--- src/rtl/cpu_defs_pkg.sv ---
// cpu_defs: shared definitions for the hardwired control unit.
//   - opcode values (IR[31:27])
//   - sequencer state encoding (RST, T0..T7, HALT)
//   - control vector bundle produced by the step decoder
//   - last_step(): final execute step of each opcode
package cpu_defs;

    localparam int          OPW    = 5;
    localparam logic [4:0]  ADD_OP = 5'b00011;

    localparam logic [OPW-1:0] OP_LDW  = 5'b00000;
    localparam logic [OPW-1:0] OP_LDWI = 5'b00001;
    localparam logic [OPW-1:0] OP_STW  = 5'b00010;
    localparam logic [OPW-1:0] OP_R_LO = 5'b00011;  // R-type range start (add)
    localparam logic [OPW-1:0] OP_R_HI = 5'b01010;  // R-type range end
    localparam logic [OPW-1:0] OP_I_LO = 5'b01011;  // immediate range start
    localparam logic [OPW-1:0] OP_I_HI = 5'b01101;  // immediate range end
    localparam logic [OPW-1:0] OP_MUL  = 5'b01110;
    localparam logic [OPW-1:0] OP_DIV  = 5'b01111;
    localparam logic [OPW-1:0] OP_NEG  = 5'b10000;
    localparam logic [OPW-1:0] OP_NOT  = 5'b10001;
    localparam logic [OPW-1:0] OP_BR   = 5'b10010;
    localparam logic [OPW-1:0] OP_JR   = 5'b10011;
    localparam logic [OPW-1:0] OP_JAL  = 5'b10100;
    localparam logic [OPW-1:0] OP_IN   = 5'b10101;
    localparam logic [OPW-1:0] OP_OUT  = 5'b10110;
    localparam logic [OPW-1:0] OP_MFHI = 5'b10111;
    localparam logic [OPW-1:0] OP_MFLO = 5'b11000;
    localparam logic [OPW-1:0] OP_NOP  = 5'b11001;
    localparam logic [OPW-1:0] OP_HALT = 5'b11010;

    typedef enum logic [3:0] {
        S_RST  = 4'd0,
        S_T0   = 4'd1, S_T1 = 4'd2, S_T2 = 4'd3, S_T3 = 4'd4,
        S_T4   = 4'd5, S_T5 = 4'd6, S_T6 = 4'd7, S_T7 = 4'd8,
        S_HALT = 4'd9
    } state_t;

    typedef struct packed {
        logic [4:0] alu_op;
        logic pc_out, zlow_out, zhigh_out, mdr_out, hi_out, lo_out;
        logic inport_out, ba_out, c_out, r_out;
        logic mar_en, mdr_en, mdr_read, ir_en, y_en, zlow_in, zhigh_in;
        logic pc_en, hi_en, lo_en, outport_en, con_en, r_in, inc_pc, ram_write;
        logic gra, grb, grc, run;
    } ctrl_t;

    // Final step of each instruction; nop, halt and undefined opcodes end at T2.
    function automatic state_t last_step(input logic [OPW-1:0] op);
        state_t s;
        case (op) inside
            OP_LDW, OP_STW:                              s = S_T7;
            OP_LDWI, [OP_R_LO:OP_R_HI], [OP_I_LO:OP_I_HI]: s = S_T5;
            OP_MUL, OP_DIV, OP_BR:                       s = S_T6;
            OP_NEG, OP_NOT, OP_JAL:                      s = S_T4;
            OP_JR, OP_IN, OP_OUT, OP_MFHI, OP_MFLO:      s = S_T3;
            default:                                     s = S_T2;
        endcase
        return s;
    endfunction

endpackage

--- src/rtl/control_sequencer_step_decoder.sv ---
// step_decoder: combinational map from (state, opcode, branch flag) to the
// full datapath control vector. Everything not named for a step stays 0.
//   i_state        current sequencer step
//   i_opcode       IR[31:27]
//   i_branch_flag  CON flip-flop, gates PC load in branch T6
//   o_ctrl         control vector
module step_decoder
    import cpu_defs::*;
(
    input  state_t         i_state,
    input  logic [OPW-1:0] i_opcode,
    input  logic           i_branch_flag,
    output ctrl_t          o_ctrl
);

    // Decode one control word per step.
    always_comb begin
        o_ctrl     = '0;
        o_ctrl.run = (i_state != S_RST) && (i_state != S_HALT);
        case (i_state)
            S_T0: begin o_ctrl.pc_out = 1'b1; o_ctrl.mar_en = 1'b1; o_ctrl.inc_pc = 1'b1; o_ctrl.zlow_in = 1'b1; end
            S_T1: begin o_ctrl.zlow_out = 1'b1; o_ctrl.pc_en = 1'b1; o_ctrl.mdr_read = 1'b1; o_ctrl.mdr_en = 1'b1; end
            S_T2: begin o_ctrl.mdr_out = 1'b1; o_ctrl.ir_en = 1'b1; end
            S_T3, S_T4, S_T5, S_T6, S_T7: begin
                case (i_opcode) inside
                    OP_LDW, OP_LDWI, OP_STW: begin
                        case (i_state)
                            S_T3: begin o_ctrl.grb = 1'b1; o_ctrl.ba_out = 1'b1; o_ctrl.y_en = 1'b1; end
                            S_T4: begin o_ctrl.c_out = 1'b1; o_ctrl.zlow_in = 1'b1; o_ctrl.alu_op = ADD_OP; end
                            S_T5: begin
                                o_ctrl.zlow_out = 1'b1;
                                if (i_opcode == OP_LDWI) begin o_ctrl.gra = 1'b1; o_ctrl.r_in = 1'b1; end
                                else                     begin o_ctrl.mar_en = 1'b1; end
                            end
                            S_T6: begin
                                if (i_opcode == OP_LDW)      begin o_ctrl.mdr_read = 1'b1; o_ctrl.mdr_en = 1'b1; end
                                else if (i_opcode == OP_STW) begin o_ctrl.gra = 1'b1; o_ctrl.r_out = 1'b1; o_ctrl.mdr_en = 1'b1; end
                                else                         begin o_ctrl.mdr_en = 1'b0; end
                            end
                            S_T7: begin
                                if (i_opcode == OP_LDW) begin o_ctrl.mdr_out = 1'b1; o_ctrl.gra = 1'b1; o_ctrl.r_in = 1'b1; end
                                else                    begin o_ctrl.ram_write = (i_opcode == OP_STW); end
                            end
                            default: o_ctrl.alu_op = 5'd0;
                        endcase
                    end
                    [OP_R_LO:OP_R_HI], [OP_I_LO:OP_I_HI]: begin
                        case (i_state)
                            S_T3: begin o_ctrl.grb = 1'b1; o_ctrl.r_out = 1'b1; o_ctrl.y_en = 1'b1; end
                            S_T4: begin
                                // R-type takes the second operand from Rc, immediates from C.
                                if (i_opcode <= OP_R_HI) begin o_ctrl.grc = 1'b1; o_ctrl.r_out = 1'b1; end
                                else                     begin o_ctrl.c_out = 1'b1; end
                                o_ctrl.alu_op = i_opcode; o_ctrl.zlow_in = 1'b1;
                            end
                            S_T5: begin o_ctrl.zlow_out = 1'b1; o_ctrl.gra = 1'b1; o_ctrl.r_in = 1'b1; end
                            default: o_ctrl.alu_op = 5'd0;
                        endcase
                    end
                    OP_MUL, OP_DIV: begin
                        case (i_state)
                            S_T3: begin o_ctrl.gra = 1'b1; o_ctrl.r_out = 1'b1; o_ctrl.y_en = 1'b1; end
                            S_T4: begin o_ctrl.grb = 1'b1; o_ctrl.r_out = 1'b1; o_ctrl.alu_op = i_opcode;
                                        o_ctrl.zhigh_in = 1'b1; o_ctrl.zlow_in = 1'b1; end
                            S_T5: begin o_ctrl.zlow_out = 1'b1; o_ctrl.lo_en = 1'b1; end
                            S_T6: begin o_ctrl.zhigh_out = 1'b1; o_ctrl.hi_en = 1'b1; end
                            default: o_ctrl.alu_op = 5'd0;
                        endcase
                    end
                    OP_NEG, OP_NOT: begin
                        case (i_state)
                            S_T3: begin o_ctrl.grb = 1'b1; o_ctrl.r_out = 1'b1; o_ctrl.alu_op = i_opcode; o_ctrl.zlow_in = 1'b1; end
                            S_T4: begin o_ctrl.zlow_out = 1'b1; o_ctrl.gra = 1'b1; o_ctrl.r_in = 1'b1; end
                            default: o_ctrl.alu_op = 5'd0;
                        endcase
                    end
                    OP_BR: begin
                        case (i_state)
                            S_T3: begin o_ctrl.gra = 1'b1; o_ctrl.r_out = 1'b1; o_ctrl.con_en = 1'b1; end
                            S_T4: begin o_ctrl.pc_out = 1'b1; o_ctrl.y_en = 1'b1; end
                            S_T5: begin o_ctrl.c_out = 1'b1; o_ctrl.alu_op = ADD_OP; o_ctrl.zlow_in = 1'b1; end
                            S_T6: begin o_ctrl.zlow_out = 1'b1; o_ctrl.pc_en = i_branch_flag; end
                            default: o_ctrl.alu_op = 5'd0;
                        endcase
                    end
                    OP_JR:   if (i_state == S_T3) begin o_ctrl.gra = 1'b1; o_ctrl.r_out = 1'b1; o_ctrl.pc_en = 1'b1; end
                             else                 begin o_ctrl.pc_en = 1'b0; end
                    OP_JAL: begin
                        case (i_state)
                            S_T3: begin o_ctrl.pc_out = 1'b1; o_ctrl.grb = 1'b1; o_ctrl.r_in = 1'b1; end
                            S_T4: begin o_ctrl.gra = 1'b1; o_ctrl.r_out = 1'b1; o_ctrl.pc_en = 1'b1; end
                            default: o_ctrl.alu_op = 5'd0;
                        endcase
                    end
                    OP_IN:   if (i_state == S_T3) begin o_ctrl.inport_out = 1'b1; o_ctrl.gra = 1'b1; o_ctrl.r_in = 1'b1; end
                             else                 begin o_ctrl.r_in = 1'b0; end
                    OP_OUT:  if (i_state == S_T3) begin o_ctrl.gra = 1'b1; o_ctrl.r_out = 1'b1; o_ctrl.outport_en = 1'b1; end
                             else                 begin o_ctrl.r_out = 1'b0; end
                    OP_MFHI: if (i_state == S_T3) begin o_ctrl.hi_out = 1'b1; o_ctrl.gra = 1'b1; o_ctrl.r_in = 1'b1; end
                             else                 begin o_ctrl.r_in = 1'b0; end
                    OP_MFLO: if (i_state == S_T3) begin o_ctrl.lo_out = 1'b1; o_ctrl.gra = 1'b1; o_ctrl.r_in = 1'b1; end
                             else                 begin o_ctrl.r_in = 1'b0; end
                    default: o_ctrl.alu_op = 5'd0;
                endcase
            end
            default: o_ctrl = '0;
        endcase
    end

endmodule

--- src/rtl/control_sequencer.sv ---
// control_sequencer: hardwired control unit stepping fetch (T0-T2) and
// execute (T3-T7) for every opcode. Holds only the step register and the
// next-step logic; control decoding lives in step_decoder.
//   Clock, Clear(async active-low)       clock / reset
//   IR, branch_flag, Stop                datapath feedback and halt request
//   Run, ALU_op, bus enables, loads, Gr* datapath control, one-for-one
module control_sequencer
    import cpu_defs::*;
(
    input  logic        Clock,
    input  logic        Clear,
    input  logic [31:0] IR,
    input  logic        branch_flag,
    input  logic        Stop,
    output logic        Run,
    output logic [4:0]  ALU_op,
    output logic        PCout, ZLowout, ZHighout, MDRout, HIout, LOout,
    output logic        InPortout, BAout, Cout, R_out,
    output logic        MAR_enable, MDR_enable, MDR_read, IR_enable, Y_enable,
    output logic        ZLowIn, ZHighIn, PC_enable, HI_enable, LO_enable,
    output logic        OutPort_enable, CON_enable, R_in, IncPC, RAM_write,
    output logic        Gra, Grb, Grc
);

    state_t         r_state;
    state_t         w_next;
    logic [OPW-1:0] w_opcode;
    ctrl_t          w_ctrl;

    assign w_opcode = IR[31:27];

    // Next step: advance, or at the instruction's last step return to T0 (or HALT).
    always_comb begin
        w_next = r_state;
        case (r_state)
            S_RST:  w_next = S_T0;
            S_HALT: w_next = S_HALT;
            S_T0, S_T1, S_T2, S_T3, S_T4, S_T5, S_T6, S_T7: begin
                if (r_state == last_step(w_opcode)) begin
                    w_next = ((w_opcode == OP_HALT) || Stop) ? S_HALT : S_T0;
                end else begin
                    w_next = state_t'(r_state + 4'd1);
                end
            end
            default: w_next = S_RST;
        endcase
    end

    // Step register; Clear aborts any instruction in flight.
    always_ff @(posedge Clock or negedge Clear) begin
        if (!Clear) begin
            r_state <= S_RST;
        end else begin
            r_state <= w_next;
        end
    end

    step_decoder u_step_decoder (
        .i_state       (r_state),
        .i_opcode      (w_opcode),
        .i_branch_flag (branch_flag),
        .o_ctrl        (w_ctrl)
    );

    assign Run            = w_ctrl.run;
    assign ALU_op         = w_ctrl.alu_op;
    assign PCout          = w_ctrl.pc_out;
    assign ZLowout        = w_ctrl.zlow_out;
    assign ZHighout       = w_ctrl.zhigh_out;
    assign MDRout         = w_ctrl.mdr_out;
    assign HIout          = w_ctrl.hi_out;
    assign LOout          = w_ctrl.lo_out;
    assign InPortout      = w_ctrl.inport_out;
    assign BAout          = w_ctrl.ba_out;
    assign Cout           = w_ctrl.c_out;
    assign R_out          = w_ctrl.r_out;
    assign MAR_enable     = w_ctrl.mar_en;
    assign MDR_enable     = w_ctrl.mdr_en;
    assign MDR_read       = w_ctrl.mdr_read;
    assign IR_enable      = w_ctrl.ir_en;
    assign Y_enable       = w_ctrl.y_en;
    assign ZLowIn         = w_ctrl.zlow_in;
    assign ZHighIn        = w_ctrl.zhigh_in;
    assign PC_enable      = w_ctrl.pc_en;
    assign HI_enable      = w_ctrl.hi_en;
    assign LO_enable      = w_ctrl.lo_en;
    assign OutPort_enable = w_ctrl.outport_en;
    assign CON_enable     = w_ctrl.con_en;
    assign R_in           = w_ctrl.r_in;
    assign IncPC          = w_ctrl.inc_pc;
    assign RAM_write      = w_ctrl.ram_write;
    assign Gra            = w_ctrl.gra;
    assign Grb            = w_ctrl.grb;
    assign Grc            = w_ctrl.grc;

endmodule
--- config.mk ---
export PLATFORM = ihp-sg13g2
export DESIGN_NAME = control_sequencer
export DESIGN_NICKNAME = d
export VERILOG_FILES = /design/src/rtl/cpu_defs_pkg.sv /design/src/rtl/control_sequencer_step_decoder.sv /design/src/rtl/control_sequencer.sv
export SDC_FILE = /design/constraint.sdc
export NUM_CORES = 1
export LEC_CHECK = 0
export ABC_AREA = 0
export BUFFER_PORTS_ARGS = -buffer_cell sg13g2_buf_2
export CORE_ASPECT_RATIO = 0.9
export CORE_MARGIN = 18
export CORE_UTILIZATION = 25
export DETAILED_ROUTE_END_ITERATION = 8
export GPL_ROUTABILITY_DRIVEN = 0
export PLACE_DENSITY = 0.58
export SYNTH_ARGS = -nofsm -noshare
export SYNTH_HDL_FRONTEND = slang
export SYNTH_SLANG_ARGS = --single-unit
--- constraint.sdc ---
create_clock -name Clock -period 3.4 [get_ports Clock]
set_clock_uncertainty 0.05 [all_clocks]
set_input_delay 0.51 -clock Clock [delete_from_list [all_inputs] [get_ports Clock]]
set_output_delay 0.51 -clock Clock [all_outputs]
set_load 0.1 [all_outputs]
--- ihp-sg13g2_excerpts/config.mk ---
# Excerpt of ihp-sg13g2/config.mk
# The design's config.mk overrides what is set with ?=.
export DONT_USE_CELLS += \
sg13g2_lgcp_1 \
sg13g2_sighold \
sg13g2_slgcp_1 \
sg13g2_dfrbp_2
export IO_PLACER_V ?= Metal2
export IO_PLACER_H ?= Metal3
export MIN_ROUTING_LAYER    ?= Metal2
export MAX_ROUTING_LAYER    ?= Metal5
--- ihp-sg13g2_excerpts/tech.lef ---
# Excerpt of ihp-sg13g2/lef/sg13g2_tech.lef
LAYER Metal1
  TYPE ROUTING ;
  DIRECTION HORIZONTAL ;
  PITCH 0.42 ;
  WIDTH 0.16 ;
END Metal1
LAYER Metal2
  TYPE ROUTING ;
  DIRECTION VERTICAL ;
  PITCH 0.48 ;
  WIDTH 0.20 ;
END Metal2
LAYER Metal3
  TYPE ROUTING ;
  DIRECTION HORIZONTAL ;
  PITCH 0.42 ;
  WIDTH 0.20 ;
END Metal3
LAYER Metal4
  TYPE ROUTING ;
  DIRECTION VERTICAL ;
  PITCH 0.48 ;
  WIDTH 0.20 ;
END Metal4
LAYER Metal5
  TYPE ROUTING ;
  DIRECTION HORIZONTAL ;
  PITCH 0.42 ;
  WIDTH 0.20 ;
END Metal5
# Excerpt of ihp-sg13g2/lef/sg13g2_stdcell.lef
SITE CoreSite
  CLASS CORE ;
  SIZE 0.48 BY 3.78 ;
END CoreSite
--- ihp-sg13g2_excerpts/setRC.tcl ---
# Excerpt of ihp-sg13g2/setRC.tcl
# kohm/um and pF/um, for estimates until the routed wires are extracted.
set_layer_rc -layer Metal2 -resistance 2.53519E-03 -capacitance 1.69121E-04
set_layer_rc -layer Metal3 -resistance 1.54329E-03 -capacitance 1.82832E-04
set_layer_rc -layer Metal4 -resistance 6.31424E-04 -capacitance 1.66454E-04
set_layer_rc -layer Metal5 -resistance 6.84051E-04 -capacitance 8.57431E-05
set_wire_rc -signal -resistance 2.07259E-03 -capacitance 1.73072E-04
set_wire_rc -clock -resistance 2.48603E-03 -capacitance 1.44812E-04
--- ihp-sg13g2_excerpts/cells.lib ---
/* Parts of the Liberty data used for synthesis and timing (excerpt, values as in the source).
   Cells: for some kinds of gate, the type with the most instances after synthesis (run 1). It also
   covers part of the worst setup path after layout (run 1). Some of that path's arcs have their
   delay table, in full. Where several tables fit an arc's edges, the slowest sets its delay; tables
   that set no delay on this path are left out. The other tables are samples, cut to their first
   index points. Other cells, attributes and tables are omitted. */
/* ihp-sg13g2/lib/sg13g2_stdcell_typ_1p20V_25C.lib */
library (sg13g2_stdcell_typ_1p20V_25C) {
  delay_model : table_lookup;
  capacitive_load_unit (1,pf);
  leakage_power_unit : "1pW";
  time_unit : "1ns";
  voltage_unit : "1V";
  nom_temperature : 25;
  nom_voltage : 1.2;
  operating_conditions (sg13g2_stdcell_typ_1p20V_25C) {
    process : 1;
    temperature : 25;
    voltage : 1.2;
  }
  power_lut_template (POWER_7x7ds1) {
    variable_1 : input_transition_time;
    variable_2 : total_output_net_capacitance;
  }
  lu_table_template (TIMING_DELAY_7x7ds1) {
    variable_1 : input_net_transition;
    variable_2 : total_output_net_capacitance;
  }
  cell (sg13g2_a21oi_1) {
    area : 9.072;
    cell_leakage_power : 114.477;
    pin (Y) {
      direction : "output";
      function : "!((A1*A2)+B1)";
      internal_power () {
        related_pin : "B1";
        rise_power (POWER_7x7ds1) {
          index_1 ("0.0186, 0.0966, 0.174");
          index_2 ("0.001, 0.0234");
          values ( \
            "0.00220478, 0.00264468", \
            "0.00214634, 0.00240001", \
            "0.00229774, 0.00232475" \
          );
        }
      }
    }
    pin (A1) {
      direction : "input";
      capacitance : 0.00301392;
    }
    pin (A2) {
      direction : "input";
      capacitance : 0.00304949;
    }
    pin (B1) {
      direction : "input";
      capacitance : 0.00287829;
    }
  }
  cell (sg13g2_a221oi_1) {
    area : 14.5152;
    pin (Y) {
      direction : "output";
      function : "!((A1*A2)+(B1*B2)+C1)";
      timing () {
        related_pin : "B1";
        timing_sense : negative_unate;
        timing_type : combinational;
        when : "(A1 * !A2 * B2 * !C1)";
        cell_rise (TIMING_DELAY_7x7ds1) {
          index_1 ("0.0186, 0.0966, 0.174, 0.3294, 0.6408, 1.263, 2.5074");
          index_2 ("0.001, 0.0234, 0.039, 0.0648, 0.108, 0.18, 0.3");
          values ( \
            "0.0954356, 0.296232, 0.433787, 0.660945, 1.04095, 1.67418, 2.72955", \
            "0.122105, 0.32595, 0.464102, 0.691878, 1.0722, 1.70558, 2.76193", \
            "0.141586, 0.351917, 0.490416, 0.718543, 1.0994, 1.73289, 2.78956", \
            "0.169938, 0.40228, 0.54362, 0.772564, 1.15366, 1.78748, 2.84372", \
            "0.207464, 0.48954, 0.64349, 0.881386, 1.26593, 1.90095, 2.95675", \
            "0.254606, 0.618826, 0.801697, 1.06937, 1.4767, 2.12261, 3.17955", \
            "0.323366, 0.80188, 1.03714, 1.36095, 1.83484, 2.5348, 3.6255" \
          );
        }
      }
    }
    pin (A1) {
      direction : "input";
      capacitance : 0.00296655;
    }
    pin (A2) {
      direction : "input";
      capacitance : 0.00300247;
    }
    pin (B1) {
      direction : "input";
      capacitance : 0.00292453;
    }
    pin (B2) {
      direction : "input";
      capacitance : 0.00302059;
    }
    pin (C1) {
      direction : "input";
      capacitance : 0.0028559;
    }
  }
  cell (sg13g2_buf_2) {
    area : 9.072;
    cell_leakage_power : 181.545;
    pin (X) {
      direction : "output";
      function : "A";
    }
    pin (A) {
      direction : "input";
      capacitance : 0.00261926;
    }
  }
  cell (sg13g2_nand2_1) {
    area : 7.2576;
    cell_leakage_power : 81.2456;
    pin (Y) {
      direction : "output";
      function : "!(A*B)";
    }
    pin (A) {
      direction : "input";
      capacitance : 0.00288593;
    }
    pin (B) {
      direction : "input";
      capacitance : 0.00297812;
    }
  }
  cell (sg13g2_nand3_1) {
    area : 9.072;
    pin (Y) {
      direction : "output";
      function : "!(A*B*C)";
      timing () {
        related_pin : "A";
        timing_sense : negative_unate;
        timing_type : combinational;
        cell_fall (TIMING_DELAY_7x7ds1) {
          index_1 ("0.0186, 0.0966, 0.174, 0.3294, 0.6408, 1.263, 2.5074");
          index_2 ("0.001, 0.0234, 0.039, 0.0648, 0.108, 0.18, 0.3");
          values ( \
            "0.0439296, 0.180243, 0.273306, 0.426913, 0.684112, 1.11264, 1.82685", \
            "0.0694206, 0.217081, 0.310674, 0.464647, 0.722055, 1.15111, 1.86538", \
            "0.0856332, 0.252329, 0.347774, 0.502035, 0.759518, 1.18809, 1.90242", \
            "0.108146, 0.311207, 0.416124, 0.575859, 0.834069, 1.2623, 1.97746", \
            "0.140848, 0.401689, 0.527262, 0.708536, 0.98259, 1.41476, 2.12781", \
            "0.187646, 0.531913, 0.692326, 0.915855, 1.23504, 1.70455, 2.43509", \
            "0.254861, 0.712685, 0.926169, 1.21319, 1.61689, 2.17871, 2.99382" \
          );
        }
      }
    }
    pin (A) {
      direction : "input";
      capacitance : 0.00287977;
    }
    pin (B) {
      direction : "input";
      capacitance : 0.00300949;
    }
    pin (C) {
      direction : "input";
      capacitance : 0.00297917;
    }
  }
  cell (sg13g2_nor2_1) {
    area : 7.2576;
    cell_leakage_power : 82.9235;
    pin (Y) {
      direction : "output";
      function : "!(A+B)";
    }
    pin (A) {
      direction : "input";
      capacitance : 0.00304068;
    }
    pin (B) {
      direction : "input";
      capacitance : 0.00291906;
    }
  }
  cell (sg13g2_nor3_1) {
    area : 9.072;
    pin (Y) {
      direction : "output";
      function : "!(A+B+C)";
      timing () {
        related_pin : "B";
        timing_sense : negative_unate;
        timing_type : combinational;
        cell_fall (TIMING_DELAY_7x7ds1) {
          index_1 ("0.0186, 0.0966, 0.174, 0.3294, 0.6408, 1.263, 2.5074");
          index_2 ("0.001, 0.0234, 0.039, 0.0648, 0.108, 0.18, 0.3");
          values ( \
            "0.0273602, 0.0768107, 0.110157, 0.165141, 0.257053, 0.410222, 0.665257", \
            "0.0555303, 0.123415, 0.159222, 0.215354, 0.307246, 0.460181, 0.715334", \
            "0.071386, 0.158705, 0.200644, 0.26168, 0.356224, 0.509528, 0.764505", \
            "0.0924749, 0.211859, 0.265388, 0.339547, 0.445844, 0.605727, 0.861685", \
            "0.12004, 0.28928, 0.362413, 0.460102, 0.592818, 0.779161, 1.054", \
            "0.152371, 0.3957, 0.500718, 0.635132, 0.816247, 1.05449, 1.38434", \
            "0.185397, 0.52852, 0.68235, 0.879703, 1.13179, 1.46298, 1.8961" \
          );
        }
      }
    }
    pin (A) {
      direction : "input";
      capacitance : 0.00301098;
    }
    pin (B) {
      direction : "input";
      capacitance : 0.00302226;
    }
    pin (C) {
      direction : "input";
      capacitance : 0.00289876;
    }
  }
  cell (sg13g2_o21ai_1) {
    area : 9.072;
    cell_leakage_power : 126.64;
    pin (Y) {
      direction : "output";
      function : "!((A1+A2)*B1)";
      internal_power () {
        related_pin : "B1";
        rise_power (POWER_7x7ds1) {
          index_1 ("0.0186, 0.0966");
          index_2 ("0.001, 0.0234");
          values ( \
            "0.00172614, 0.00224959", \
            "0.00156982, 0.00200902" \
          );
        }
      }
    }
    pin (A1) {
      direction : "input";
      capacitance : 0.00337155;
    }
    pin (A2) {
      direction : "input";
      capacitance : 0.0033406;
    }
    pin (B1) {
      direction : "input";
      capacitance : 0.00320963;
    }
  }
}
Word level (Yosys, flattened, before mapping)
Cells that the tools add are included.
W data, S select, Z words.
{"block": "totals", "regBits": 4, "inputBits": 36, "word_cells": 233}
{"block": "classes", "n_addsub": 1, "magnitude_cmp": 4, "n_eq_ne": 25, "muxes": 183, "n_reduce_logical": 19}
{"cell": "$mux W1", "n": 145}
{"cell": "$eq A5 B5 Y1 const B", "n": 10}
{"cell": "$mux W5", "n": 8}
{"cell": "$mux W4", "n": 5}
{"cell": "$eq A4 B3 Y1 const B", "n": 4}
{"cell": "$mux W2", "n": 8}
{"cell": "$pmux W1 S2", "n": 8}
{"cell": "$mux W3", "n": 5}
{"cell": "$pmux W4 S3", "n": 1}
{"cell": "$reduce_or A3 Y1", "n": 4}
{"cell": "$eq A5 B4 Y1 const B", "n": 2}
{"cell": "$le A5 B4 Y1 const B", "n": 2}
{"cell": "$reduce_or A2 Y1", "n": 5}
{"cell": "$reduce_or A5 Y1", "n": 2}
{"cell": "$eq A4 B2 Y1 const B", "n": 2}
{"cell": "$eq A4 B4 Y1 const B", "n": 2}
{"cell": "$reduce_or A8 Y1", "n": 1}
{"cell": "$mux W6", "n": 1}
{"cell": "$eq A5 B1 Y1 const B", "n": 1}
{"cell": "$eq A5 B2 Y1 const B", "n": 1}
{"cell": "$ge A5 B2 Y1 const B", "n": 1}
{"cell": "$ge A5 B4 Y1 const B", "n": 1}
{"cell": "$logic_not A5 Y1", "n": 1}
{"cell": "$add A4 B1 Y4 const B", "n": 1}
{"cell": "9 further kinds", "n": 11}

Depth between registers and ports, before layout
Gate-level depths: netlist (run 1).
{"block": "depth", "depth_word": 14, "mapped_depth": 8, "mapped_depth_nobuf": 6}

Cells and area by module
A second synthesis (run 1) with hierarchy kept.
{"block": "unflattened", "hier_cells": 183, "area_unflattened_um2": 1977.6}
{"mod": "step_decoder", "instances": 1, "cells_each": 139, "area_each_um2": 1380.6, "seq_area_each_um2": 0.0}
{"mod": "control_sequencer", "instances": 1, "cells_each": 44, "area_each_um2": 596.9, "seq_area_each_um2": 196.0}

Least setup slack after synthesis (run 1)
Ideal clock, no wire load.
{"block": "synth_timing", "kind": "input-to-output", "startpoint": "input port IR[29]", "endpoint": "output port ALU_op[0]", "arrival_time_ns": 2.227, "required_ns": 2.840, "setup_slack_ns": 0.613, "cell_stages": 7, "path_cell_list": "buf_4 > buf_2 > or2_1 > nor2_1 > and2_1 > a21oi_1 > o21ai_1"}
{"block": "synth_via", "elab_chain_len": 7}
{"item": "from (decl)", "line_no": "control_sequencer.sv:12", "rtl": "input logic [31:0] IR,"}
{"item": "branches (longest 5 deep; another with $ge A5 B2 Y1)"}
{"item": "$mux W5 (*)", "line_no": "control_sequencer_step_decoder.sv:25", "rtl": "case (i_opcode) inside"}
{"item": "$mux W5 (*)", "line_no": "control_sequencer_step_decoder.sv:20", "rtl": "case (i_state)"}
{"item": "to (decl)", "line_no": "control_sequencer.sv:16", "rtl": "output logic [4:0] ALU_op,"}
Mark *: on every way between the ends.

Worst setup path in the final report (run 1)
{"block": "layout_timing", "startpoint": "input port IR[28]", "endpoint": "output port R_in"}
{"block": "layout_via", "elab_chain_len": 13}
{"item": "$eq A5 B5 Y1 (no source line)"}
{"item": "$mux W1 (10 in series)", "line_no": "control_sequencer_step_decoder.sv:25"}
{"item": "$mux W1 (*)", "line_no": "control_sequencer_step_decoder.sv:25"}
{"item": "$mux W5 (*)", "line_no": "control_sequencer_step_decoder.sv:20"}
{"item": "to (decl)", "line_no": "control_sequencer.sv:21", "rtl": "output logic OutPort_enable, CON_enable, R_in, IncPC, RAM_write,"}
Every way passes the cells marked *; elsewhere a longest branch is shown, timed or not.

The excerpt's cells in the synthesized netlist (run 1)
{"cell": "a21oi_1", "n": 20, "area_um2": 181.4}
{"cell": "nor2_1", "n": 18, "area_um2": 130.6}
{"cell": "o21ai_1", "n": 17, "area_um2": 154.2}
{"cell": "nand2_1", "n": 15, "area_um2": 108.9}
{"cell": "nand3_1", "n": 12, "area_um2": 108.9}
{"cell": "nor3_1", "n": 10, "area_um2": 90.7}
{"cell": "buf_2", "n": 9, "area_um2": 81.6}
{"cell": "a221oi_1", "n": 1, "area_um2": 14.5}
{"cell": "types not in the excerpt (21)", "n": 78, "area_um2": 963.3}
{"cell": "total", "n": 180, "area_um2": 1834.2}

Cell delays on the worst setup path of the routed design (run 1)
Extracted parasitics: loads include the wires, and delays are computed at the effective capacitance, not at the whole load.
{"block": "layout_path_start", "kind": "input-to-output", "port_arrival_ns": 0.5100}
{"cell": "buf_2", "arc": "A to X", "edges": "rise to rise", "wire_delay_in_ns": 0.0001, "input_slew_ns": 0.0001, "output_load_pF": 0.0072, "arc_delay_ns": 0.0566, "out_arrival_ns": 0.5667}
{"cell": "buf_1", "arc": "A to X", "edges": "rise to rise", "wire_delay_in_ns": 0.0001, "input_slew_ns": 0.0254, "output_load_pF": 0.0315, "arc_delay_ns": 0.1406, "out_arrival_ns": 0.7074}
{"cell": "buf_1", "arc": "A to X", "edges": "rise to rise", "wire_delay_in_ns": 0.0004, "input_slew_ns": 0.1341, "output_load_pF": 0.0401, "arc_delay_ns": 0.2058, "out_arrival_ns": 0.9136}
{"cell": "nand3_1", "arc": "A to Y", "edges": "rise to fall", "wire_delay_in_ns": 0.0009, "input_slew_ns": 0.1686, "output_load_pF": 0.0117, "arc_delay_ns": 0.1632, "out_arrival_ns": 1.0776}
{"cell": "inv_1", "arc": "A to Y", "edges": "fall to rise", "wire_delay_in_ns": 0.0001, "input_slew_ns": 0.1356, "output_load_pF": 0.0036, "arc_delay_ns": 0.0561, "out_arrival_ns": 1.1338}
{"cell": "nor3_1", "arc": "B to Y", "edges": "rise to fall", "wire_delay_in_ns": 0.0000, "input_slew_ns": 0.0437, "output_load_pF": 0.0172, "arc_delay_ns": 0.0764, "out_arrival_ns": 1.2103}
{"cell": "a21o_1", "arc": "B1 to X", "edges": "fall to fall", "wire_delay_in_ns": 0.0001, "input_slew_ns": 0.0796, "output_load_pF": 0.0060, "arc_delay_ns": 0.1300, "out_arrival_ns": 1.3404}
{"cell": "a221oi_1", "arc": "B1 to Y", "edges": "fall to rise", "wire_delay_in_ns": 0.0000, "input_slew_ns": 0.0357, "output_load_pF": 0.0111, "arc_delay_ns": 0.1924, "out_arrival_ns": 1.5328}
{"cell": "nand2_1", "arc": "B to Y", "edges": "rise to fall", "wire_delay_in_ns": 0.0001, "input_slew_ns": 0.1995, "output_load_pF": 0.0039, "arc_delay_ns": 0.0934, "out_arrival_ns": 1.6263}
{"cell": "buf_2", "arc": "A to X", "edges": "fall to fall", "wire_delay_in_ns": 0.0000, "input_slew_ns": 0.0548, "output_load_pF": 0.1050, "arc_delay_ns": 0.2038, "out_arrival_ns": 1.8302}
{"block": "layout_capture", "arrival_time_ns": 1.8321, "required_ns": 2.8400, "setup_slack_ns": 1.0079}

==> results of run 1 <==
## final cells by class
class / instances / area [um^2] / area share
Multi-Input combinational cell: 151 / 1450 / 0.6464
Timing Repair Buffer: 59 / 504.4 / 0.2249
Sequential cell: 4 / 196.0 / 0.08738
Inverter: 9 / 48.99 / 0.02184
Clock buffer: 3 / 43.55 / 0.01942
## placed cells by master, fill, tap and decap left out, drive strengths merged, types with 5 or more instances in the layout
cell,n
buf,62
a21oi,20
nor2,18
o21ai,17
nand2,15
nor3,13
nand3,12
inv,9
nand2b,9
nor2b,7
or2,7
and2,5
## power by group
part	internal [mW]	switching, mW
logic	0.138	0.440
registers	0.0928	0.0193
clock network	0.0320	0.0130
total	0.263	0.472
## routing by layer
| metal | vias to the layer above | GRT usage | routed length [um] |
|---|---|---|---|
| Metal2 | 627 | 0.1217 | 2537 |
| Metal5 | - | 0 | 0 |
| Metal4 | 0 | 0.0006406 | 210 |
| Metal1 | 712 | - | - |
| Metal3 | 38 | 0.08418 | 2738 |
## critical path, cell delays in order
cell      delay (ns)
buf_2           0.06
buf_1           0.14
buf_1           0.21
nand3_1         0.16
inv_1           0.06
nor3_1          0.08
a21o_1          0.13
a221oi_1        0.19
nand2_1         0.09
buf_2           0.20
## synth_stat cells
library cell	instances
a21oi_1	20
nor2_1	18
o21ai_1	17
nand2_1	15
nand3_1	12
nor3_1	10
buf_2	9
inv_1	9
nand2b_1	8
nor2b_1	7
or2_1	7
buf_1	6
and2_1	5
a21o_1	4
dfrbpq_1	4
nand4_1	4
a22oi_1	3
mux2_1	3
nand3b_1	3
nor3_2	3
xnor2_1	3
nor4_1	2
or3_1	2
a221oi_1	1
and3_1	1
buf_4	1
nand2b_2	1
or4_1	1
xor2_1	1
## worst min-delay path by stage
stage                     slack [ns]        from  cells past startpoint    endpoint
after CTS                       0.34  r_state[0]                      2  r_state[1]
after global routing            0.37  r_state[0]                      2  r_state[1]
after detailed placement        0.33  r_state[0]                      2  r_state[1]
after floorplan                 0.26  r_state[1]                      2  r_state[1]
final                           0.35  r_state[0]                      2  r_state[1]
after global placement          0.30  r_state[0]                      2  r_state[1]
## cell families (layout without fill, tap and decap cells)
family | Yosys count | count (layout)
AND/OR/NAND/NOR | 99 | 99
AO/OA/AOI/OAI | 45 | 45
buffers and inverters | 25 | 71
XOR/XNOR | 4 | 4
flip-flops | 4 | 4
multiplexers | 3 | 3
## metrics by stage
| stage | worst slack [ns] | instance area [um^2] |
|---|---|---|
| floorplan | 0.6128 | 1834 |
| global placement | 1.043 | 2199 |
| detailed placement | 1.027 | 2199 |
| CTS | 1.024 | 2243 |
| global route | 0.8732 | 2243 |
| finish | 1.008 | 2243 |
==> run_summary.xml, run 1 <==
<?xml version="1.0" encoding="UTF-8"?>
<metrics>
  <group name="status">
    <metric name="status" unit="">completed</metric>
  </group>
  <group name="power">
    <metric name="p_per_area" unit="nW/um^2">328.0</metric>
    <metric name="total_leakage_power" unit="nW">307.8</metric>
    <metric name="vdd.ir_drop.worst" unit="mV">3.109</metric>
    <metric name="report.power.total" unit="uW">735.5</metric>
  </group>
  <group name="yosys">
    <metric name="synth_simple_gate_area_frac" unit="">0.4926</metric>
    <metric name="synth-warning-count" unit="">1</metric>
    <metric name="synth_compound_gate_area_share" unit="">0.2364</metric>
    <metric name="synthMuxAreaShare" unit="">0.02968</metric>
    <metric name="synthDominantCellAreaShare" unit="">0.1068</metric>
    <metric name="post_synth_xor_area_fraction" unit="">0.03165</metric>
    <metric name="yosysSeqAreaShare" unit="">0.1068</metric>
    <metric name="ys_types" unit="">29</metric>
    <metric name="yosys-top-cells-area" unit="">dfrbpq_1 11%, a21oi_1 9.9%, o21ai_1 8.4%</metric>
    <metric name="synthesis.instances" unit="">180</metric>
    <metric name="synth.ff_latch_count" unit="">4</metric>
    <metric name="postSynthAreaPerCell" unit="um^2">10.19</metric>
    <metric name="synth_area" unit="um^2">1834</metric>
    <metric name="dominant_combinational_cell_family_by_area_after_synthesis" unit="">simple AND/OR/NAND/NOR gates</metric>
    <metric name="synth_largest_area_cell" unit="">dfrbpq_1</metric>
    <metric name="synthesized_nets" unit="">216</metric>
  </group>
  <group name="timing">
    <metric name="rsz0062_at_grt" unit="">false</metric>
    <metric name="fmaxAchievable" unit="MHz">418.0</metric>
    <metric name="timing.hold.ws" unit="ns">0.3462</metric>
    <metric name="final.period_utilization" unit="">0.7036</metric>
    <metric name="timing_max_transition_violations_final" unit="">0</metric>
    <metric name="timing.setup.tns" unit="ns">0</metric>
    <metric name="finalCriticalPeriod" unit="ns">2.392</metric>
    <metric name="finalSetupViolCount" unit="">0</metric>
    <metric name="timing.final.hold_violations" unit="">0</metric>
    <metric name="drv_fanout" unit="">0</metric>
    <metric name="max-slew-margin-rel" unit="">0.8674</metric>
    <metric name="worst_slew_pin_slew" unit="ns">0.3325</metric>
  </group>
  <group name="setup_path">
    <metric name="ff2ff_path_depth" unit="">6</metric>
    <metric name="critical_path_required_time" unit="ns">2.84</metric>
    <metric name="rrSetupSlack" unit="ns">2.23</metric>
    <metric name="setup.worst_path.end_class" unit="">primary output</metric>
    <metric name="critPathKind" unit="">input port to primary output</metric>
    <metric name="startpoint_of_the_most_critical_setup_path" unit="">IR[28]</metric>
    <metric name="start_kind" unit="">input port</metric>
    <metric name="worstReg2RegEnd" unit="">r_state[3]</metric>
    <metric name="signal_arrival_time_at_the_worst_endpoint" unit="ns">1.83</metric>
    <metric name="timing.critical_path.fanout_max" unit="">8</metric>
    <metric name="critPathCapture" unit="">R_in</metric>
    <metric name="reg2reg_from" unit="">r_state[1]</metric>
  </group>
  <group name="clocking">
    <metric name="ctsResizeCount" unit="">0</metric>
    <metric name="cts_hold_repair.buffers" unit="">0</metric>
    <metric name="post-cts-setup-buffers" unit="">0</metric>
    <metric name="clock_latency" unit="ns">0.15</metric>
    <metric name="clock_tree_from_tritoncts" unit="">done</metric>
    <metric name="num_clock_sinks" unit="">4</metric>
    <metric name="htree_num_levels" unit="">1</metric>
    <metric name="cts_buffer_depth" unit="">2</metric>
    <metric name="cts_made_buffers" unit="">3</metric>
    <metric name="clockRootBuffer" unit="">buf_4</metric>
    <metric name="cts.reportedPaths.clkPinSlew" unit="ns">0.03</metric>
  </group>
  <group name="floorplan">
    <metric name="die-area" unit="um^2">14810</metric>
    <metric name="rows" unit="">21</metric>
    <metric name="tap-cell-count" unit="">0</metric>
    <metric name="core" unit="um^2">7125</metric>
    <metric name="die-height" unit="um">117.3</metric>
    <metric name="dieWidth" unit="um">126.3</metric>
    <metric name="design.portCount" unit="">70</metric>
    <metric name="initial_core_util" unit="">0.2574</metric>
  </group>
  <group name="layout">
    <metric name="nFillCells" unit="">532</metric>
    <metric name="post_layout_nonfiller_instances" unit="">226</metric>
    <metric name="max_flop_register" unit="">r_state</metric>
    <metric name="layout.core_utilization" unit="">0.3147</metric>
    <metric name="area.growth.synth_to_final" unit="%">22.26</metric>
    <metric name="reg.largest.list" unit="">r_state (4)</metric>
    <metric name="final_layout_size_suffix_gt1_frac" unit="">0.2168</metric>
    <metric name="antenna-diode-count" unit="">0</metric>
    <metric name="max_ffs_per_register" unit="">4</metric>
    <metric name="design.final.nets" unit="">264</metric>
  </group>
  <group name="global_routing">
    <metric name="number_of_antenna_violations_at_the_first_check_in_global_routing" unit="">0</metric>
    <metric name="grt_pass1_vias" unit="">1425</metric>
    <metric name="grt_start_max_net_pins" unit="">9</metric>
    <metric name="first_pass_grt_wire_length" unit="mm">8.827</metric>
    <metric name="gr-total-overflow" unit="">0</metric>
    <metric name="grt_util_all_layers" unit="">0.05058</metric>
  </group>
  <group name="detailed_routing">
    <metric name="drc" unit="">0</metric>
    <metric name="detailedRoute.firstIterationViolations" unit="">94</metric>
    <metric name="drt_first_pass_iters" unit="">4</metric>
    <metric name="via_total_after_detailed_routing" unit="">1377</metric>
    <metric name="antenna_left" unit="">0</metric>
    <metric name="postRouteWirelength" unit="mm">5.486</metric>
    <metric name="vias_per_cell" unit="">6.093</metric>
    <metric name="post_drt_wl_per_cell" unit="um">24.27</metric>
  </group>
  <group name="job">
    <metric name="maxCapViolCount" unit="">0</metric>
  </group>
  <group name="placement">
    <metric name="dp_hpwl" unit="mm">4.533</metric>
    <metric name="placed_cells" unit="">223</metric>
    <metric name="port-buffer-count" unit="">42</metric>
  </group>
  <group name="hold_path">
    <metric name="worstHoldPathType" unit="">flop to flop</metric>
  </group>
</metrics>
Power figures use the tool's default switching activity.
==> run 2: changes to the inputs <==
--- a/config.mk
+++ b/config.mk
@@ -5,14 +5,14 @@
 export SDC_FILE = /design/constraint.sdc
 export NUM_CORES = 1
 export LEC_CHECK = 0
-export ABC_AREA = 0
+export ABC_AREA = 1
 export BUFFER_PORTS_ARGS = -buffer_cell sg13g2_buf_2
 export CORE_ASPECT_RATIO = 0.9
 export CORE_MARGIN = 18
 export CORE_UTILIZATION = 25
 export DETAILED_ROUTE_END_ITERATION = 8
 export GPL_ROUTABILITY_DRIVEN = 0
-export PLACE_DENSITY = 0.58
+export PLACE_DENSITY = 0.6
 export SYNTH_ARGS = -nofsm -noshare
 export SYNTH_HDL_FRONTEND = slang
 export SYNTH_SLANG_ARGS = --single-unit
==> constraint.sdc (replaced) <==
create_clock -name Clock -period 2.35 [get_ports Clock]
set_clock_uncertainty 0.05 [all_clocks]
set_input_delay 0.3525 -clock Clock [delete_from_list [all_inputs] [get_ports Clock]]
set_output_delay 0.3525 -clock Clock [all_outputs]
set_load 0.1 [all_outputs]
==> run_summary.xml, run 2 <==
<?xml version="1.0" encoding="UTF-8"?>
<metrics>
  <group name="clocking">
    <metric name="cts_made_buffers" unit="">3</metric>
    <metric name="cts_hold_repair.buffers" unit="">0</metric>
    <metric name="htree_num_levels" unit="">1</metric>
    <metric name="post-cts-setup-buffers" unit="">0</metric>
    <metric name="ctsResizeCount" unit="">0</metric>
    <metric name="clock_tree_from_tritoncts" unit="">done</metric>
    <metric name="clockRootBuffer" unit="">buf_4</metric>
    <metric name="cts.reportedPaths.clkPinSlew" unit="ns">0.03</metric>
    <metric name="cts_buffer_depth" unit="">2</metric>
    <metric name="num_clock_sinks" unit="">4</metric>
    <metric name="clock_latency" unit="ns">0.15</metric>
  </group>
  <group name="layout">
    <metric name="max_ffs_per_register" unit="">4</metric>
    <metric name="layout_commonest_cell" unit="">buf_2</metric>
    <metric name="design.final.nets" unit="">257</metric>
    <metric name="area.growth.synth_to_final" unit="%">24.86</metric>
    <metric name="max_flop_register" unit="">r_state</metric>
    <metric name="final_layout_size_suffix_gt1_frac" unit="">0.3699</metric>
    <metric name="commonest_cells_after_routing_fill_and_taps_aside" unit="">42 x buf_2, 34 x nor2_1, 28 x inv_1</metric>
    <metric name="nFillCells" unit="">468</metric>
    <metric name="antenna-diode-count" unit="">0</metric>
    <metric name="ff_latch_area" unit="um^2">196.0</metric>
    <metric name="reg.largest.list" unit="">r_state (4)</metric>
    <metric name="multi_input_area" unit="um^2">1248</metric>
  </group>
  <group name="timing">
    <metric name="finalSetupViolCount" unit="">0</metric>
    <metric name="max-slew-margin-rel" unit="">0.8946</metric>
    <metric name="timing.setup.tns" unit="ns">0</metric>
    <metric name="worst_slew_pin_slew" unit="ns">0.2642</metric>
    <metric name="finalCriticalPeriod" unit="ns">1.835</metric>
    <metric name="drv_fanout" unit="">0</metric>
    <metric name="final.period_utilization" unit="">0.7810</metric>
    <metric name="fmaxAchievable" unit="MHz">544.8</metric>
    <metric name="rsz0062_at_grt" unit="">false</metric>
    <metric name="timing.final.hold_violations" unit="">0</metric>
    <metric name="timing_max_transition_violations_final" unit="">0</metric>
  </group>
  <group name="power">
    <metric name="p_switching" unit="uW">640.2</metric>
    <metric name="total_leakage_power" unit="nW">281.4</metric>
    <metric name="power.sequential.fraction" unit="">0.169</metric>
    <metric name="share_comb_of_total_power" unit="">0.766</metric>
    <metric name="report.power.total" unit="uW">983.8</metric>
    <metric name="switching_share" unit="">0.6508</metric>
    <metric name="p_clk_frac" unit="">0.065</metric>
    <metric name="p_per_area" unit="nW/um^2">471.5</metric>
    <metric name="power_report.internal_total" unit="uW">343.3</metric>
    <metric name="vdd.ir_drop.worst" unit="mV">4.114</metric>
  </group>
  <group name="yosys">
    <metric name="post_synth_most_frequent_cells" unit="">36 x nor2_1, 28 x inv_1, 23 x nand2_1</metric>
    <metric name="yosys-top-cells-area" unit="">nor2_1 16%, dfrbpq_1 12%, nand2_1 10%</metric>
    <metric name="synthesis.instances" unit="">175</metric>
    <metric name="synth_largest_area_cell" unit="">nor2_1</metric>
    <metric name="synth_compound_gate_area_share" unit="">0.08356</metric>
    <metric name="synth_simple_gate_area_frac" unit="">0.6374</metric>
    <metric name="synthDominantCellAreaShare" unit="">0.1564</metric>
    <metric name="synthMuxAreaShare" unit="">0</metric>
    <metric name="synthesized_nets" unit="">211</metric>
    <metric name="synth_area" unit="um^2">1671</metric>
    <metric name="yosysSeqAreaShare" unit="">0.1173</metric>
    <metric name="dominant_combinational_cell_family_by_area_after_synthesis" unit="">simple AND/OR/NAND/NOR gates</metric>
    <metric name="ys_types" unit="">23</metric>
    <metric name="synth-warning-count" unit="">1</metric>
    <metric name="synth_top_flop_cell" unit="">dfrbpq_1</metric>
    <metric name="post_synth_xor_area_fraction" unit="">0.01737</metric>
    <metric name="postSynthAreaPerCell" unit="um^2">9.549</metric>
    <metric name="synth.ff_latch_count" unit="">4</metric>
    <metric name="synth_most_common_cell" unit="">nor2_1</metric>
  </group>
  <group name="global_routing">
    <metric name="gr-total-overflow" unit="">0</metric>
    <metric name="grt_use_metal4" unit="">0</metric>
    <metric name="grt_start_max_net_pins" unit="">9</metric>
    <metric name="first_pass_grt_wire_length" unit="mm">7.430</metric>
    <metric name="gr-usage-metal3" unit="">0.08227</metric>
    <metric name="globalRoute.busiestLayer" unit="">Metal2</metric>
    <metric name="global_route.usage.metal2" unit="">0.1077</metric>
    <metric name="number_of_antenna_violations_at_the_first_check_in_global_routing" unit="">0</metric>
    <metric name="grt_util_all_layers" unit="">0.04684</metric>
    <metric name="grt_pass1_vias" unit="">1258</metric>
  </group>
  <group name="detailed_routing">
    <metric name="postRouteWirelength" unit="mm">4.661</metric>
    <metric name="drt_first_pass_iters" unit="">4</metric>
    <metric name="vias_per_cell" unit="">5.466</metric>
    <metric name="via_total_after_detailed_routing" unit="">1197</metric>
    <metric name="detailedRoute.firstIterationViolations" unit="">61</metric>
    <metric name="post_drt_wl_per_cell" unit="um">21.28</metric>
    <metric name="antenna_left" unit="">0</metric>
    <metric name="drc" unit="">0</metric>
  </group>
  <group name="floorplan">
    <metric name="rows" unit="">20</metric>
    <metric name="die-height" unit="um">113.6</metric>
    <metric name="dieWidth" unit="um">122.2</metric>
    <metric name="tap-cell-count" unit="">0</metric>
    <metric name="core" unit="um^2">6496</metric>
    <metric name="initial_core_util" unit="">0.2573</metric>
    <metric name="design.portCount" unit="">70</metric>
    <metric name="die-area" unit="um^2">13870</metric>
  </group>
  <group name="setup_path">
    <metric name="start_kind" unit="">flop</metric>
    <metric name="signal_arrival_time_at_the_worst_endpoint" unit="ns">1.43</metric>
    <metric name="setup.worst_path.end_class" unit="">primary output</metric>
    <metric name="timing.critical_path.fanout_max" unit="">8</metric>
    <metric name="critPathKind" unit="">flop to primary output</metric>
    <metric name="critical_path_required_time" unit="ns">1.95</metric>
  </group>
  <group name="job">
    <metric name="maxCapViolCount" unit="">0</metric>
  </group>
  <group name="placement">
    <metric name="port-buffer-count" unit="">42</metric>
    <metric name="dp_hpwl" unit="mm">4.042</metric>
  </group>
  <group name="status">
    <metric name="status" unit="">completed</metric>
  </group>
  <group name="hold_path">
    <metric name="worstHoldPathType" unit="">flop to flop</metric>
  </group>
</metrics>
-- run 2: cell types whose count changed in the layout (fill, tap and decap cells not counted), moves of 6 or more --
cell	before	now
or2_1	7	0
nand2_1	15	23
nor2_2	0	11
inv_1	9	28
nand2_2	0	10
nor2b_1	7	0
a21oi_1	20	4
nor2_1	18	34
o21ai_1	17	9
buf_1	17	1
nor3_1	10	4
nand2b_1	8	1
-- run 2: power by group through the flow --
stage	Clock, mW	Combinational, mW	Sequential [mW]
after floorplan	0	0.626	0.159
after global placement	0	0.757	0.168
after detailed placement	0	0.758	0.168
after CTS	0.0650	0.759	0.167
after global routing	0.0692	0.803	0.171
final	0.0638	0.753	0.167
-- run 2: layer usage --
metal   share of wire  up-vias  wire, um
Metal4         0.0043        0        20
Metal1              -      648         -
Metal5              0        -         0
Metal3           0.50        6      2321
Metal2           0.50      543      2319
-- run 2: worst paths after layout --
kind                       slack [ns]        from          to  cells after the start
hold reg to reg                  0.33  r_state[2]  r_state[2]                      2
hold / removal                   0.33  r_state[2]  r_state[2]                      2
setup / recovery                 0.51  r_state[2]       R_out                     11
min in group asynchronous        0.34       Clear  r_state[2]                      1
max in group asynchronous        1.89       Clear  r_state[3]                      1
setup reg to reg                 1.22  r_state[3]  r_state[3]                      9
-- run 2: worst max-delay path, stage by stage (launching register included) --
cell      delay, ns
dfrbpq_1       0.22
inv_1          0.10
nor2_1         0.10
inv_2          0.06
nor2_2         0.11
inv_4          0.07
nor2_2         0.07
inv_1          0.07
nor2_1         0.12
nor4_1         0.09
nand3_1        0.05
buf_2          0.22
-- run 2: cell type report --
type / instances / share of cell area
multi-input combinational: 134 / 0.5983
timing repair buffer: 43 / 0.1861
inverter: 35 / 0.1009
sequential: 4 / 0.09391
clock buffer: 3 / 0.02087
-- run 2: cell families after synthesis --
family	after synthesis
AND/OR/NAND/NOR	117
buffers and inverters	37
AO/OA/AOI/OAI	15
flip-flops	4
XOR/XNOR	2
-- run 2: through the flow --
stage | utilization | instances | hold WS (ns) | instance area, um^2 | worst slack, ns
floorplan | - | 175 | 0.2772 | 1686 | 0.06384
global placement | 0.3145 | 216 | 0.3319 | 2043 | 0.5764
detailed placement | 0.3145 | 216 | 0.3312 | 2043 | 0.5755
CTS | 0.3212 | 219 | 0.3387 | 2087 | 0.5192
global route | 0.3212 | 219 | 0.3489 | 2087 | 0.3398
finish | 0.3212 | 219 | 0.3341 | 2087 | 0.5146
==> run 3: changes to the inputs <==
--- a/config.mk
+++ b/config.mk
@@ -5,14 +5,14 @@
 export SDC_FILE = /design/constraint.sdc
 export NUM_CORES = 1
 export LEC_CHECK = 0
-export ABC_AREA = 1
+export ABC_AREA = 0
 export BUFFER_PORTS_ARGS = -buffer_cell sg13g2_buf_2
 export CORE_ASPECT_RATIO = 0.9
 export CORE_MARGIN = 18
 export CORE_UTILIZATION = 25
 export DETAILED_ROUTE_END_ITERATION = 8
 export GPL_ROUTABILITY_DRIVEN = 0
-export PLACE_DENSITY = 0.6
+export PLACE_DENSITY = 0.58
 export SYNTH_ARGS = -nofsm -noshare
 export SYNTH_HDL_FRONTEND = slang
 export SYNTH_SLANG_ARGS = --single-unit
==> constraint.sdc (replaced) <==
create_clock -name Clock -period 1.7 [get_ports Clock]
set_clock_uncertainty 0.05 [all_clocks]
set_input_delay 0.255 -clock Clock [delete_from_list [all_inputs] [get_ports Clock]]
set_output_delay 0.255 -clock Clock [all_outputs]
set_load 0.1 [all_outputs]
==> run_summary.xml, run 3 (synthesis gave the netlist of run 1 again) <==
<?xml version="1.0" encoding="UTF-8"?>
<metrics>
  <group name="status">
    <metric name="status" unit="">completed</metric>
  </group>
  <group name="timing">
    <metric name="max-slew-margin-rel" unit="">0.8975</metric>
    <metric name="worst_slew_pin_slew" unit="ns">0.2570</metric>
    <metric name="finalSetupViolCount" unit="">0</metric>
    <metric name="fmaxAchievable" unit="MHz">622.4</metric>
    <metric name="finalCriticalPeriod" unit="ns">1.607</metric>
    <metric name="timing_max_transition_violations_final" unit="">0</metric>
    <metric name="final.period_utilization" unit="">0.9451</metric>
    <metric name="timing.hold.ws" unit="ns">0.2460</metric>
    <metric name="rsz0062_at_grt" unit="">true</metric>
    <metric name="timing.final.hold_violations" unit="">0</metric>
    <metric name="drv_fanout" unit="">0</metric>
  </group>
  <group name="detailed_routing">
    <metric name="metal2Wirelength" unit="mm">3.029</metric>
    <metric name="post_drt_wl_per_cell" unit="um">24.81</metric>
    <metric name="detail_route_metal4_wl" unit="um">155</metric>
    <metric name="antenna_left" unit="">0</metric>
    <metric name="detailedRoute.firstIterationViolations" unit="">76</metric>
    <metric name="drt_first_pass_iters" unit="">4</metric>
    <metric name="via_total_after_detailed_routing" unit="">1488</metric>
    <metric name="postRouteWirelength" unit="mm">6.178</metric>
    <metric name="vias_per_cell" unit="">5.976</metric>
    <metric name="drc" unit="">0</metric>
    <metric name="metal3_wirelength" unit="mm">2.993</metric>
  </group>
  <group name="power">
    <metric name="total_leakage_power" unit="nW">270.8</metric>
    <metric name="p_per_area" unit="nW/um^2">566.3</metric>
    <metric name="vdd.ir_drop.worst" unit="mV">11.96</metric>
  </group>
  <group name="setup_path">
    <metric name="worstReg2RegEnd" unit="">r_state[2]</metric>
    <metric name="crit_path_cell_trace" unit="">nand2b_2, nor3_2, buf_2, a22oi_1, o21ai_1, a21oi_2, nand3_1, buf_16</metric>
    <metric name="reg2reg_from" unit="">r_state[0]</metric>
    <metric name="start_kind" unit="">flop</metric>
    <metric name="ff2ff_path_depth" unit="">5</metric>
    <metric name="rrSetupSlack" unit="ns">0.55</metric>
    <metric name="cp.buffers_inverters" unit="">2</metric>
    <metric name="critical_path.max_stage_delay" unit="ns">0.19</metric>
    <metric name="timing.critical_path.max_delay_family" unit="">simple AND/OR/NAND/NOR gates</metric>
    <metric name="critPathKind" unit="">flop to primary output</metric>
    <metric name="crit_slowest_cell" unit="">dfrbpq_2</metric>
    <metric name="critical_path_required_time" unit="ns">1.39</metric>
    <metric name="signal_arrival_time_at_the_worst_endpoint" unit="ns">1.30</metric>
    <metric name="setup.worst_path.end_class" unit="">primary output</metric>
    <metric name="timing.critical_path.fanout_max" unit="">5</metric>
  </group>
  <group name="floorplan">
    <metric name="die-height" unit="um">117.3</metric>
    <metric name="initial_core_util" unit="">0.2574</metric>
    <metric name="rows" unit="">21</metric>
    <metric name="design.portCount" unit="">70</metric>
    <metric name="tap-cell-count" unit="">0</metric>
    <metric name="die-area" unit="um^2">14810</metric>
    <metric name="dieWidth" unit="um">126.3</metric>
    <metric name="core" unit="um^2">7125</metric>
  </group>
  <group name="clocking">
    <metric name="clockRootBuffer" unit="">buf_4</metric>
    <metric name="htree_num_levels" unit="">1</metric>
    <metric name="cts_hold_repair.buffers" unit="">0</metric>
    <metric name="cts_buffer_depth" unit="">2</metric>
    <metric name="clock_latency" unit="ns">0.15</metric>
    <metric name="cts_made_buffers" unit="">3</metric>
    <metric name="cts.reportedPaths.clkPinSlew" unit="ns">0.03</metric>
    <metric name="num_clock_sinks" unit="">4</metric>
    <metric name="clock_tree_from_tritoncts" unit="">done</metric>
  </group>
  <group name="layout">
    <metric name="nFillCells" unit="">414</metric>
    <metric name="layout_commonest_cell" unit="">buf_1</metric>
    <metric name="max_ffs_per_register" unit="">4</metric>
    <metric name="max_flop_register" unit="">r_state</metric>
    <metric name="multi_input_area" unit="um^2">1555</metric>
    <metric name="final_layout_size_suffix_gt1_frac" unit="">0.3092</metric>
    <metric name="ff_latch_area" unit="um^2">201.4</metric>
    <metric name="design.final.nets" unit="">287</metric>
    <metric name="antenna-diode-count" unit="">0</metric>
    <metric name="finalInstanceArea" unit="um^2">3545</metric>
    <metric name="commonest_cells_after_routing_fill_and_taps_aside" unit="">35 x buf_1, 28 x buf_16, 19 x buf_2</metric>
    <metric name="reg.largest.list" unit="">r_state (4)</metric>
    <metric name="area.growth.synth_to_final" unit="%">93.27</metric>
  </group>
  <group name="global_routing">
    <metric name="grt_start_max_net_pins" unit="">9</metric>
    <metric name="number_of_antenna_violations_at_the_first_check_in_global_routing" unit="">0</metric>
    <metric name="first_pass_grt_wire_length" unit="mm">9.741</metric>
    <metric name="gr-total-overflow" unit="">0</metric>
    <metric name="grt_pass1_vias" unit="">1492</metric>
    <metric name="grt_util_all_layers" unit="">0.05759</metric>
  </group>
  <group name="placement">
    <metric name="post_dp_cell_area" unit="um^2">3355</metric>
    <metric name="port-buffer-count" unit="">42</metric>
    <metric name="dp_hpwl" unit="mm">4.897</metric>
  </group>
  <group name="job">
    <metric name="maxCapViolCount" unit="">0</metric>
  </group>
  <group name="hold_path">
    <metric name="worstHoldPathType" unit="">input port to asynchronous set/reset pin</metric>
  </group>
</metrics>
## run 3: how the worst max path moves through the flow
stage / startpoint / endpoint / slack [ns] / cells after the start
final: r_state[3] / R_out / 0.09 / 8
after CTS: r_state[3] / OutPort_enable / -0.002 / 7
after global placement: r_state[3] / ALU_op[0] / 0.06 / 7
after floorplan: IR[29] / ALU_op[0] / -0.30 / 7
after global routing: r_state[3] / Grb / -0.006 / 7
after detailed placement: r_state[3] / ALU_op[0] / 0.09 / 7
## run 3: area by class of cell
| type | instances | share of cell area |
|---|---|---|
| Clock buffer | 3 | 0.01228 |
| Inverter | 9 | 0.01382 |
| Multi-Input combinational cell | 151 | 0.4386 |
| Sequential cell | 4 | 0.05681 |
| Timing Repair Buffer | 82 | 0.4785 |
## run 3: where the power goes
part           internal (mW)  switching, mW  total [mW]
Sequential             0.191         0.0330       0.224
Clock                 0.0640         0.0263      0.0905
Combinational          0.696          0.997        1.69
Total                  0.951           1.06        2.01
## run 3: metrics by stage
step	util	worst slack [ns]	setup TNS, ns	std cells	total power, mW
floorplan	-	-0.3029	-0.6463	180	1.182
global placement	0.4708	0.05726	0	234	1.836
detailed placement	0.4708	0.09313	0	234	1.847
CTS	0.4836	-0.002458	-0.002458	242	1.968
global route	0.4976	-0.005823	-0.009233	249	2.104
finish	0.4976	0.09336	0	249	2.008
## run 3: timing repair
action	in CTS	in global routing
resized for setup	2	13
setup buffers	5	7
endpoints found under the setup margin	7	17
pin swaps	2	4
## run 3: metal layers
layer,up-vias,part of all wire,GRT usage
Metal5,-,0,0
Metal4,0,0.025,0
Metal3,35,0.48,0.09781
Metal2,687,0.49,0.1368
Metal1,766,-,-
